[config.mk]
export PLATFORM = ihp-sg13g2
export DESIGN_NAME = uart_tx_out
export DESIGN_NICKNAME = d
export VERILOG_FILES = /design/src/rtl/uart_tx_out.sv
export SDC_FILE = /design/constraint.sdc
export NUM_CORES = 1
export LEC_CHECK = 0
export BUFFER_PORTS_ARGS = -buffer_cell sg13g2_buf_2
export CORE_MARGIN = 25
export CORE_UTILIZATION = 60
export CTS_CLUSTER_SIZE = 8
export DETAILED_ROUTE_END_ITERATION = 12
export PLACE_DENSITY = 0.78
export SYNTH_ARGS = -nofsm -noshare
export SYNTH_HDL_FRONTEND = slang
export SYNTH_SLANG_ARGS = --single-unit
[constraint.sdc]
create_clock -name clk -period 4.35 [get_ports clk]
set_clock_uncertainty 0.1 [all_clocks]
set_input_delay 0.435 -clock clk [delete_from_list [all_inputs] [get_ports clk]]
set_output_delay 0.435 -clock clk [all_outputs]
set_load 0.03 [all_outputs]
[src/rtl/uart_tx_out.sv]
// uart_tx_out: queues bytes written to an output port in a 4-entry FIFO and
// shifts them out as back-to-back 8N1 frames (start, 8 data LSB first, stop).
module uart_tx_out #(
  parameter int unsigned CLK_DIV = 16
) (
  input  logic       clk,
  input  logic       reset,
  input  logic       we,
  input  logic [7:0] data,
  output logic       tx,
  output logic       busy,
  output logic       full,
  output logic       empty,
  output logic [2:0] count,
  output logic       overflow
);

  // Last value of the baud counter; reaching it closes the current bit period.
  localparam logic [15:0] BAUD_LAST = 16'(CLK_DIV - 32'd1);

  typedef enum logic [1:0] {
    ST_IDLE  = 2'd0,
    ST_START = 2'd1,
    ST_DATA  = 2'd2,
    ST_STOP  = 2'd3
  } state_e;

  state_e      state_q, state_d;
  logic [7:0]  shift_q, shift_d;
  logic [2:0]  bit_idx_q, bit_idx_d;
  logic [15:0] baud_q, baud_d;
  logic        tx_q, tx_d;
  logic        busy_q, busy_d;
  logic [7:0]  mem_q [0:3];
  logic [7:0]  mem_d [0:3];
  logic [1:0]  wptr_q, wptr_d;
  logic [1:0]  rptr_q, rptr_d;
  logic [2:0]  count_q, count_d;
  logic        full_q, full_d;
  logic        empty_q, empty_d;
  logic        overflow_q, overflow_d;

  logic        baud_done_s;
  logic        pop_s;
  logic        push_s;

  // Next-state logic for the transmit FSM, the FIFO and the status flags.
  always_comb begin
    state_d    = state_q;
    shift_d    = shift_q;
    bit_idx_d  = bit_idx_q;
    baud_d     = baud_q;
    tx_d       = tx_q;
    mem_d      = mem_q;
    wptr_d     = wptr_q;
    rptr_d     = rptr_q;
    count_d    = count_q;
    overflow_d = overflow_q;
    pop_s      = 1'b0;
    push_s     = 1'b0;

    baud_done_s = (baud_q == BAUD_LAST);

    case (state_q)
      ST_IDLE: begin
        // Pop as soon as anything is queued; the start bit appears on this edge.
        if (!empty_q) begin
          pop_s     = 1'b1;
          shift_d   = mem_q[rptr_q];
          state_d   = ST_START;
          baud_d    = 16'd0;
          bit_idx_d = 3'd0;
          tx_d      = 1'b0;
        end else begin
          state_d = ST_IDLE;
          tx_d    = 1'b1;
        end
      end
      ST_START: begin
        if (baud_done_s) begin
          baud_d    = 16'd0;
          state_d   = ST_DATA;
          bit_idx_d = 3'd0;
          tx_d      = shift_q[0];
        end else begin
          baud_d = baud_q + 16'd1;
        end
      end
      ST_DATA: begin
        if (baud_done_s) begin
          baud_d  = 16'd0;
          shift_d = {1'b0, shift_q[7:1]};
          if (bit_idx_q == 3'd7) begin
            state_d = ST_STOP;
            tx_d    = 1'b1;
          end else begin
            bit_idx_d = bit_idx_q + 3'd1;
            tx_d      = shift_q[1];
          end
        end else begin
          baud_d = baud_q + 16'd1;
        end
      end
      ST_STOP: begin
        if (baud_done_s) begin
          baud_d = 16'd0;
          // Chain straight into the next start bit so frames have no gap.
          if (!empty_q) begin
            pop_s     = 1'b1;
            shift_d   = mem_q[rptr_q];
            state_d   = ST_START;
            bit_idx_d = 3'd0;
            tx_d      = 1'b0;
          end else begin
            state_d = ST_IDLE;
            tx_d    = 1'b1;
          end
        end else begin
          baud_d = baud_q + 16'd1;
        end
      end
      default: begin
        state_d   = ST_IDLE;
        baud_d    = 16'd0;
        bit_idx_d = 3'd0;
        tx_d      = 1'b1;
      end
    endcase

    // A full FIFO still accepts a byte when the head leaves on the same edge.
    push_s = we && (!full_q || pop_s);

    if (push_s) begin
      mem_d[wptr_q] = data;
      wptr_d        = wptr_q + 2'd1;
    end else begin
      wptr_d = wptr_q;
    end

    if (pop_s) begin
      rptr_d = rptr_q + 2'd1;
    end else begin
      rptr_d = rptr_q;
    end

    case ({push_s, pop_s})
      2'b10:   count_d = count_q + 3'd1;
      2'b01:   count_d = count_q - 3'd1;
      default: count_d = count_q;
    endcase

    if (we && !push_s) begin
      overflow_d = 1'b1;
    end else begin
      overflow_d = overflow_q;
    end

    full_d  = (count_d == 3'd4);
    empty_d = (count_d == 3'd0);
    busy_d  = (state_d != ST_IDLE);
  end

  // State register; reset abandons any partial frame and empties the FIFO.
  always_ff @(posedge clk) begin
    if (reset) begin
      state_q    <= ST_IDLE;
      shift_q    <= 8'd0;
      bit_idx_q  <= 3'd0;
      baud_q     <= 16'd0;
      tx_q       <= 1'b1;
      busy_q     <= 1'b0;
      mem_q[0]   <= 8'd0;
      mem_q[1]   <= 8'd0;
      mem_q[2]   <= 8'd0;
      mem_q[3]   <= 8'd0;
      wptr_q     <= 2'd0;
      rptr_q     <= 2'd0;
      count_q    <= 3'd0;
      full_q     <= 1'b0;
      empty_q    <= 1'b1;
      overflow_q <= 1'b0;
    end else begin
      state_q    <= state_d;
      shift_q    <= shift_d;
      bit_idx_q  <= bit_idx_d;
      baud_q     <= baud_d;
      tx_q       <= tx_d;
      busy_q     <= busy_d;
      mem_q      <= mem_d;
      wptr_q     <= wptr_d;
      rptr_q     <= rptr_d;
      count_q    <= count_d;
      full_q     <= full_d;
      empty_q    <= empty_d;
      overflow_q <= overflow_d;
    end
  end

  assign tx       = tx_q;
  assign busy     = busy_q;
  assign full     = full_q;
  assign empty    = empty_q;
  assign count    = count_q;
  assign overflow = overflow_q;

endmodule

==> flow_metrics.env, run 1 <==
export IMPL_place_congestion=0.485
export IMPL_ir_worst_vdd_uv=2840
export IMPL_start_util=0.625
export IMPL_use_metal2=0.167
export IMPL_htreeDepth=4
export IMPL_metal4_usage=0.000794
export IMPL_layout_drive_gt1_share=0.111
export IMPL_cp_end_kind="flip-flop"
export IMPL_postRouteAntennaNets=0
export IMPL_dr_pass1_iters=5
export IMPL_muxShareOfSynthArea=0.0696
export IMPL_post_synth_top_count_cell="dfrbpq_1"
export IMPL_hold_ws_ns=0.192
export IMPL_grt_pass1_wl_um=21600
export IMPL_yosysUniqueCellTypes=37
export IMPL_place_hpwl_um=9710
export IMPL_numCtsBuffers=17
export IMPL_crit_chain="and4_1 -> nand4_1 -> a221oi_1 -> buf_1 -> buf_1 -> buf_1 -> buf_1 -> a21o_1 -> a21oi_2"
export IMPL_rsz0062_at_grt="no"
export IMPL_ys_ff_latch=73
export IMPL_syn_avg_cell_area_sq_um=16.7
export IMPL_crit_slowest_cell="a221oi_1"
export IMPL_yosys_top_cells_count="dfrbpq_1, inv_1, nand3_1"
export IMPL_leakage_nw=307
export IMPL_ys_seq_area_frac=0.431
export IMPL_yosysTopAreaCell="dfrbpq_1"
export IMPL_utilization=0.676
export IMPL_dr_total_vias=3601
export IMPL_relSlewSlack=0.817
export IMPL_worstSkewPairLatency_ns=0.33
export IMPL_busiest_layer="Metal2"
export IMPL_cts_num_sinks=73
export IMPL_coreArea_sq_um=13300
export IMPL_arrival_ns=2.30
export IMPL_synthCells=498
export IMPL_cts_hold_buffers=0
export IMPL_crit_required_ns=4.45
export IMPL_violations="max-fanout violations"
export IMPL_hold_viol=0
export IMPL_drv_fanout=1
export IMPL_use_metal3=0.0980
export IMPL_cp_slowest_stage_delay_ns=0.43
export IMPL_place_area_sq_um=8540
export IMPL_insertedDiodeCount=0
export IMPL_path_class="reg -> reg"
export IMPL_path_max_fanout=7
export IMPL_status="finished with violations"
export IMPL_final_period_utilization=0.507
export IMPL_power_density_nw_per_um2=187
export IMPL_synth_area_sq_um=8300
export IMPL_grt_pass1_vias=3568
export IMPL_yosysWarnings=1
export IMPL_fin_nets=616
export IMPL_dr_first_iter_drc_count=261
export IMPL_clockBufferDepth=2
export IMPL_synth_compound_area_frac=0.183
export IMPL_yosys_area_top_type_share=0.431
export IMPL_postCtsResizedCells=0
export IMPL_finalMaxSlewViolations=0
export IMPL_io_buffers=18
export IMPL_setup_violations=0
export IMPL_dieHeight_um=168
export IMPL_clk_pin_slew_ns=0.03
export IMPL_die_w_um=168
export IMPL_synthTopCellsByArea="dfrbpq_1, a21o_1, a21oi_2"
export IMPL_cap_violations=0
export IMPL_postLayoutCellArea_sq_um=8970
export IMPL_grt_overflow_total=0
export IMPL_start_kind="flip-flop"
export IMPL_syn_to_final_growth_pct=8.18
export IMPL_fill_cells=671
export IMPL_min_period_ns=2.21
export IMPL_grt_max_degree=17
export IMPL_final_setup_tns_ns=0
export IMPL_drc=0
export IMPL_max_freq_mhz=453
export IMPL_routed_via_density=5.90
export IMPL_grt_usage=0.0645
export IMPL_synth_main_ff_cell="dfrbpq_1"
export IMPL_worstHoldPathType="reg -> reg"
export IMPL_worst_slew_pin_slew_ns=0.458
export IMPL_cts_tree="built"
export IMPL_antenna_found_initial=0
export IMPL_clockRootBuffer="buf_4"
export IMPL_die_area_sq_um=28100
export IMPL_synth_comb_area_leader="simple AND/OR/NAND/NOR gates"
export IMPL_drt_total_wl_um=12800
export IMPL_wl_per_cell_um=21.0
export IMPL_post_cts_setup_buffers=0
export IMPL_tap_cell_count=0
export IMPL_ios=19
export IMPL_reg2reg_slack_ns=2.14
export IMPL_synthSimpleGateAreaFrac=0.184
export IMPL_synth_xor_area_share=0.00875
export IMPL_crit_path_frequent_cell="buf_1"
export IMPL_row_count=30
critical path, delay by kind of cell, from the launching register on:
kind                   cells  cell delay (ns)
AND/OR/NAND/NOR            2             0.42
flip-flops                 1             0.22
AO/OA/AOI/OAI              3             0.62
buffers and inverters      4             0.71
per-stage QoR:
step           total power [W]  cells  setup WS (ns)
2_1_floorplan          0.00119    570           2.88
3_3_place_gp           0.00121    586           2.22
3_5_place_dp           0.00122    586           2.13
4_1_cts                0.00169    610           2.12
5_1_grt                0.00174    610           1.96
6_report               0.00168    610           2.14
per-layer routing:
layer	wire length [um]	up-vias
Metal4	565	2
Metal1	-	1904
Metal2	6850	1593
Metal3	5370	102
Metal5	20	-
cell families (layout without fill, tap and decap cells):
| logic type | Yosys count | in the layout |
|---|---|---|
| mux | 23 | 23 |
| compound gates | 133 | 133 |
| other cells | 1 | 73 |
| simple gates | 170 | 170 |
| buf+inv | 93 | 133 |
| flops | 73 | 73 |
| xor+xnor | 5 | 5 |
layout make-up:
cell class,count,area (sq um),share of cell area
sequential,73,3580,0.399
tie,73,530,0.0590
clock buffer,17,392,0.0437
multi-input combinational,331,3700,0.412
clock inverter,7,38.1,0.00425
inverter,48,263,0.0293
timing repair buffer,61,475,0.0530
cells in the final DEF, fill, tap and decap left out:
cell and instances:
inv_2 1, mux2_1 15, nor4_1 3, mux4_1 8, nand2b_1 9, nand4_1 7
xnor2_1 4, xor2_1 1, a21o_1 35, inv_1 54, nand3b_1 5, nor4_2 1
a221oi_1 2, buf_2 18, dfrbpq_1 73, nor2_1 32, buf_4 1, buf_1 43
nand3_1 38, a22oi_1 7, nand2_1 26, nor3_1 9, or2_1 5, and2_1 12
o21ai_1 22, a21oi_1 37, and4_1 2, and3_1 3, or3_2 1, nor2b_1 14
tiehi 73, or4_1 3, buf_8 16, a21oi_2 30
path summary, 6_finish.rpt:
check                                             from                endpoint  depth (start not counted)
worst min-delay path             overflow$_SDFFE_PP0P_   overflow$_SDFFE_PP0P_                          2
worst max-delay path            baud_q[2]$_SDFFE_PP0P_  mem_q[20]$_SDFFE_PP0P_                          9
worst max register to register  baud_q[2]$_SDFFE_PP0P_  mem_q[20]$_SDFFE_PP0P_                          9
worst min register to register   overflow$_SDFFE_PP0P_   overflow$_SDFFE_PP0P_                          2
report_power, final:
| part | total [W] | switching [W] | internal (W) |
|---|---|---|---|
| sequential | 0.000973 | 0.0000193 | 0.000953 |
| clock | 0.000463 | 0.000181 | 0.000281 |
| combinational | 0.000239 | 0.000135 | 0.000105 |
| total | 0.00168 | 0.000336 | 0.00134 |
sequential cells by signal, indices dropped and copies added (netlist names):
signal / cells
mem_q: 32
baud_q: 16
shift_q: 8
bit_idx_q: 3
count: 3
rptr_q: 2
state_q: 2
wptr_q: 2
busy: 1
empty: 1
full: 1
overflow: 1
tx: 1
(Power assumes the default switching activity.)
==> run 2, diff against run 1 <==
Clock period 4.35 ns to 2.2 ns, I/O delays scaled along.
==> run 2 against run 1 <==
The flow still finishes with violations (max-fanout violations); final cell count grew 2.3%; register-to-register slack lost 1.8 ns; fmax grew 21%; non-clock buffer count grew 14; total power grew 98%; die area is the same; hold slack lost 0.15 ns; sequential power grew 98%; via count grew 1.4%; critical path depth shrank 2; routed wire length shrank 0.14%; critical path type unchanged; critical endpoint unchanged; largest power group unchanged.
==> flow_metrics.env, run 2 (same netlist as run 1, synthesis figures left out) <==
export IMPL_final_setup_tns_ns=0
export IMPL_place_hpwl_um=9640
export IMPL_whs_path_depth=3
export IMPL_path_max_fanout=8
export IMPL_hold_path_endpoint="overflow$_SDFFE_PP0P_"
export IMPL_dr_first_iter_drc_count=218
export IMPL_grt_usage=0.0645
export IMPL_status="finished with violations"
export IMPL_worstReg2RegStart="baud_q[0]$_SDFFE_PP0P_"
export IMPL_syn_to_final_growth_pct=10.3
export IMPL_place_ws_ns=0.344
export IMPL_coreArea_sq_um=13300
export IMPL_finalMaxSlewViolations=0
export IMPL_cts_tree="built"
export IMPL_start_kind="flip-flop"
export IMPL_seq_area_sq_um=3580
export IMPL_path_class="reg -> reg"
export IMPL_place_inst=592
export IMPL_worstHoldPathType="in -> reg"
export IMPL_power_density_nw_per_um2=363
export IMPL_grt_overflow_total=0
export IMPL_crit_slowest_cell="a221oi_1"
export IMPL_final_cell_count_no_fill=624
export IMPL_largest_register="mem_q"
export IMPL_cp_end_kind="flip-flop"
export IMPL_fin_nets=630
export IMPL_grt_pass1_vias=3700
export IMPL_clockRootBuffer="buf_4"
export IMPL_wl_per_cell_um=20.5
export IMPL_grt_pass1_wl_um=21700
export IMPL_clk_pin_slew_ns=0.03
export IMPL_max_freq_mhz=548
export IMPL_largest_reg_flops=32
export IMPL_die_w_um=168
export IMPL_layout_drive_gt1_share=0.109
export IMPL_leakage_nw=298
export IMPL_antenna_found_initial=0
export IMPL_cp_slowest_stage_delay_ns=0.28
export IMPL_relSlewSlack=0.830
export IMPL_postRouteAntennaNets=0
export IMPL_ir_worst_vdd_uv=5500
export IMPL_reg2reg_slack_ns=0.37
export IMPL_dr_total_vias=3652
export IMPL_row_count=30
export IMPL_dieHeight_um=168
export IMPL_ios=19
export IMPL_numCtsBuffers=17
export IMPL_insertedDiodeCount=0
export IMPL_worstSkewPairLatency_ns=0.33
export IMPL_cts_hold_buffers=8
export IMPL_place_congestion=0.489
export IMPL_top_regs="mem_q x32, baud_q x16, shift_q x8"
export IMPL_arrival_ns=1.93
export IMPL_crit_chain="and4_1 -> nand4_1 -> a221oi_1 -> buf_1 -> buf_1 -> a21o_1 -> a21oi_2"
export IMPL_min_period_ns=1.83
export IMPL_setup_slack_ns=0.375
export IMPL_postCtsResizedCells=0
export IMPL_htreeDepth=4
export IMPL_clockBufferDepth=2
export IMPL_start_util=0.625
export IMPL_place_area_sq_um=8590
export IMPL_multiInputGateArea_sq_um=3700
export IMPL_crit_path_frequent_cell="buf_1"
export IMPL_dr_pass1_iters=4
export IMPL_postLayoutCellArea_sq_um=9150
export IMPL_r2r_end="mem_q[20]$_SDFFE_PP0P_"
export IMPL_drv_fanout=1
export IMPL_tap_cell_count=0
export IMPL_drt_total_wl_um=12800
export IMPL_grt_max_degree=17
export IMPL_final_cell_mix="dfrbpq_1, tiehi, inv_1"
export IMPL_cts_num_sinks=73
export IMPL_rsz0062_at_grt="no"
export IMPL_cap_violations=0
export IMPL_post_cts_setup_buffers=0
export IMPL_drc=0
export IMPL_final_period_utilization=0.830
export IMPL_setup_violations=0
export IMPL_die_area_sq_um=28100
export IMPL_violations="max-fanout violations"
export IMPL_hp_start="we"
export IMPL_reg2reg_depth=7
export IMPL_worst_slew_pin_slew_ns=0.427
export IMPL_crit_required_ns=2.31
export IMPL_fill_cells=668
export IMPL_hold_viol=0
export IMPL_io_buffers=18
export IMPL_utilization=0.689
export IMPL_routed_via_density=5.85
run 2: changes by cell type in the layout (fill, tap and decap cells not counted), sizes merged:
cell	before	now
dlygate4sd3	0	8
buf	78	84
run 2: worst max path at each step:
| stage | from | end | cells after the start |
|---|---|---|---|
| global placement | baud_q[2]$_SDFFE_PP0P_ | mem_q[27]$_SDFFE_PP0P_ | 7 |
| detailed placement | baud_q[0]$_SDFFE_PP0P_ | mem_q[19]$_SDFFE_PP0P_ | 7 |
| floorplan | baud_q[2]$_SDFFE_PP0P_ | mem_q[10]$_SDFFE_PP0P_ | 10 |
| CTS | baud_q[0]$_SDFFE_PP0P_ | mem_q[19]$_SDFFE_PP0P_ | 7 |
| finish | baud_q[0]$_SDFFE_PP0P_ | mem_q[20]$_SDFFE_PP0P_ | 7 |
| global route | baud_q[0]$_SDFFE_PP0P_ | mem_q[27]$_SDFFE_PP0P_ | 7 |
run 2: routing by layer:
metal / wire, um / part of all wire / up-vias / global-route usage
Metal4: 556 / 0.043 / 4 / 0.000318
Metal1: - / - / 1938 / -
Metal3: 5380 / 0.42 / 99 / 0.0969
Metal5: 30 / 0.0023 / - / 0
Metal2: 6830 / 0.53 / 1611 / 0.169
run 2: through the flow:
step                      total power (W)  hold WS, ns
after floorplan                   0.00236        0.182
after global placement            0.00240        0.179
after detailed placement          0.00241        0.185
after CTS                         0.00334       0.0274
after global routing              0.00345       0.0338
final                             0.00332       0.0437
run 2: final cells by class:
type / instances / area share
Clock buffer: 17 / 0.0428
Clock inverter: 7 / 0.00417
Inverter: 48 / 0.0288
Multi-Input combinational cell: 331 / 0.404
Sequential cell: 73 / 0.391
Tie cell: 73 / 0.0579
Timing Repair Buffer: 75 / 0.0710
run 2: where the power goes:
part,internal (W),total (W),switching (W)
registers,0.00188,0.00193,0.0000437
logic,0.000216,0.000477,0.000261
clock network,0.000557,0.000917,0.000360
run 2: critical path, delay by kind of cell (launching register included):
family	cells	cell delay [ns]
buffers and inverters	2	0.40
DFF	1	0.23
AOI/OAI and AO/OA	3	0.50
and+or+nand+nor	2	0.47
==> run 3, diff against run 2 <==
Clock period 2.2 ns to 1.75 ns, I/O delays scaled along.
==> run 3 against run 2 <==
The flow still finishes with violations (max-fanout violations); non-clock buffer count grew 12; largest power group unchanged; total power rose by 27%; via count increased by 0.55%; fmax up 15%; die area stayed put; first-iteration DRC count is 21% lower; routed wire length up 1.9%; critical endpoint is now mem_q[26]$_SDFFE_PP0P_; setup slack lost 0.21 ns; register-to-register slack worse by 0.21 ns; cell area up 1.7%.
==> flow_metrics.env, run 3 (same netlist as run 1, synthesis figures left out) <==
export IMPL_status="finished with violations"
export IMPL_violations="max-fanout violations"
export IMPL_grt_pass1_wl_um=21800
export IMPL_drc=0
export IMPL_final_setup_tns_ns=0
export IMPL_htreeDepth=4
export IMPL_top_regs="mem_q x32, baud_q x16, shift_q x8"
export IMPL_leakage_nw=293
export IMPL_largest_reg_flops=32
export IMPL_path_class="reg -> reg"
export IMPL_dr_first_iter_drc_count=173
export IMPL_die_area_sq_um=28100
export IMPL_numCtsBuffers=17
export IMPL_dr_pass1_iters=4
export IMPL_reg2reg_depth=8
export IMPL_final_cell_mix="dfrbpq_1, tiehi, inv_1"
export IMPL_power_density_nw_per_um2=452
export IMPL_start_util=0.625
export IMPL_final_cell_count_no_fill=636
export IMPL_final_period_utilization=0.906
export IMPL_layout_drive_gt1_share=0.121
export IMPL_ir_worst_vdd_uv=5620
export IMPL_die_w_um=168
export IMPL_multiInputGateArea_sq_um=3700
export IMPL_wl_per_cell_um=20.5
export IMPL_rsz0062_at_grt="no"
export IMPL_finalMaxSlewViolations=0
export IMPL_place_congestion=0.487
export IMPL_drv_fanout=1
export IMPL_max_freq_mhz=631
export IMPL_reg2reg_slack_ns=0.16
export IMPL_worstReg2RegStart="baud_q[11]$_SDFFE_PP0P_"
export IMPL_row_count=30
export IMPL_r2r_end="mem_q[26]$_SDFFE_PP0P_"
export IMPL_syn_to_final_growth_pct=12.2
export IMPL_place_hpwl_um=9840
export IMPL_worstHoldPathType="reg -> reg"
export IMPL_hold_path_endpoint="overflow$_SDFFE_PP0P_"
export IMPL_clk_pin_slew_ns=0.03
export IMPL_ios=19
export IMPL_place_area_sq_um=8700
export IMPL_coreArea_sq_um=13300
export IMPL_cts_tree="built"
export IMPL_place_inst=602
export IMPL_cts_num_sinks=73
export IMPL_cap_violations=0
export IMPL_dr_total_vias=3672
export IMPL_routed_via_density=5.77
export IMPL_crit_chain="nor4_1 -> nand4_1 -> a221oi_1 -> buf_4 -> buf_1 -> buf_2 -> nand3_1 -> a21oi_2"
export IMPL_relSlewSlack=0.885
export IMPL_setup_violations=0
export IMPL_fill_cells=649
export IMPL_tap_cell_count=0
export IMPL_drt_total_wl_um=13000
export IMPL_hold_ws_ns=0.202
export IMPL_clockBufferDepth=2
export IMPL_insertedDiodeCount=0
export IMPL_grt_overflow_total=0
export IMPL_postLayoutCellArea_sq_um=9300
export IMPL_worstSkewPairLatency_ns=0.34
export IMPL_post_cts_setup_buffers=0
export IMPL_cp_end_kind="flip-flop"
export IMPL_grt_usage=0.0652
export IMPL_worst_slew_pin_slew_ns=0.288
export IMPL_crit_slowest_cell="dfrbpq_1"
export IMPL_dieHeight_um=168
export IMPL_grt_max_degree=17
export IMPL_clockRootBuffer="buf_4"
export IMPL_hold_viol=0
export IMPL_cp_slowest_stage_delay_ns=0.20
export IMPL_path_max_fanout=8
export IMPL_postRouteAntennaNets=0
export IMPL_antenna_found_initial=0
export IMPL_start_kind="flip-flop"
export IMPL_arrival_ns=1.70
export IMPL_crit_required_ns=1.87
export IMPL_min_period_ns=1.59
export IMPL_seq_area_sq_um=3580
export IMPL_fin_nets=642
export IMPL_io_buffers=18
export IMPL_largest_register="mem_q"
export IMPL_hp_start="overflow$_SDFFE_PP0P_"
export IMPL_whs_path_depth=2
export IMPL_grt_pass1_vias=3585
run 3: cell types whose count changed in the layout (fill, tap and decap cells not counted), sizes merged:
| cell | previous run | this run |
|---|---|---|
| buf | 84 | 94 |
| dlygate4sd3 | 8 | 10 |
run 3: layout make-up:
class	instances	area share
clock buffer	17	0.0421
clock inverter	7	0.00410
inverter	48	0.0283
multi-input combinational	331	0.398
sequential	73	0.384
tie	73	0.0569
timing repair buffer	87	0.0866
run 3: report_power, final:
group	switching [W]	total [W]	internal, W
clock	0.000459	0.00116	0.000701
combinational	0.000345	0.000631	0.000286
sequential	0.0000477	0.00242	0.00237
total	0.000852	0.00421	0.00336
run 3: worst max-delay path by stage:
stage	slack, ns	from	end	cells past startpoint
6_report	0.16	baud_q[11]$_SDFFE_PP0P_	mem_q[26]$_SDFFE_PP0P_	8
5_1_grt	0.007	baud_q[7]$_SDFFE_PP0P_	mem_q[26]$_SDFFE_PP0P_	8
4_1_cts	0.10	baud_q[11]$_SDFFE_PP0P_	mem_q[26]$_SDFFE_PP0P_	8
3_5_place_dp	0.11	baud_q[11]$_SDFFE_PP0P_	mem_q[18]$_SDFFE_PP0P_	8
3_3_place_gp	0.18	baud_q[7]$_SDFFE_PP0P_	mem_q[10]$_SDFFE_PP0P_	8
2_1_floorplan	0.28	baud_q[2]$_SDFFE_PP0P_	mem_q[10]$_SDFFE_PP0P_	10
run 3: metal layers:
metal	up-vias	global-route usage	wire [um]
Metal3	96	0.0945	5460
Metal5	-	0	0
Metal1	1962	-	-
Metal4	0	0.000635	445
Metal2	1614	0.175	7130
run 3: critical path, delay by kind of cell, from the launching register on:
kind | cells | cell delay, ns
compound gates | 2 | 0.24
buf+inv | 3 | 0.42
flops | 1 | 0.20
simple gates | 3 | 0.51
run 3: through the flow:
stage                     utilization  setup slack (ns)  power (W)
final                           0.701             0.165    0.00421
after global routing            0.701           0.00704    0.00437
after CTS                       0.700             0.102    0.00422
after detailed placement        0.655             0.108    0.00305
after global placement          0.655             0.176    0.00303
after floorplan                     -             0.278    0.00296
run 3: repair_timing:
action	4_1_cts	5_1_grt
gates resized for setup	0	3
hold endpoints to repair	36	0
setup endpoints to repair	0	8
hold buffers	10	0
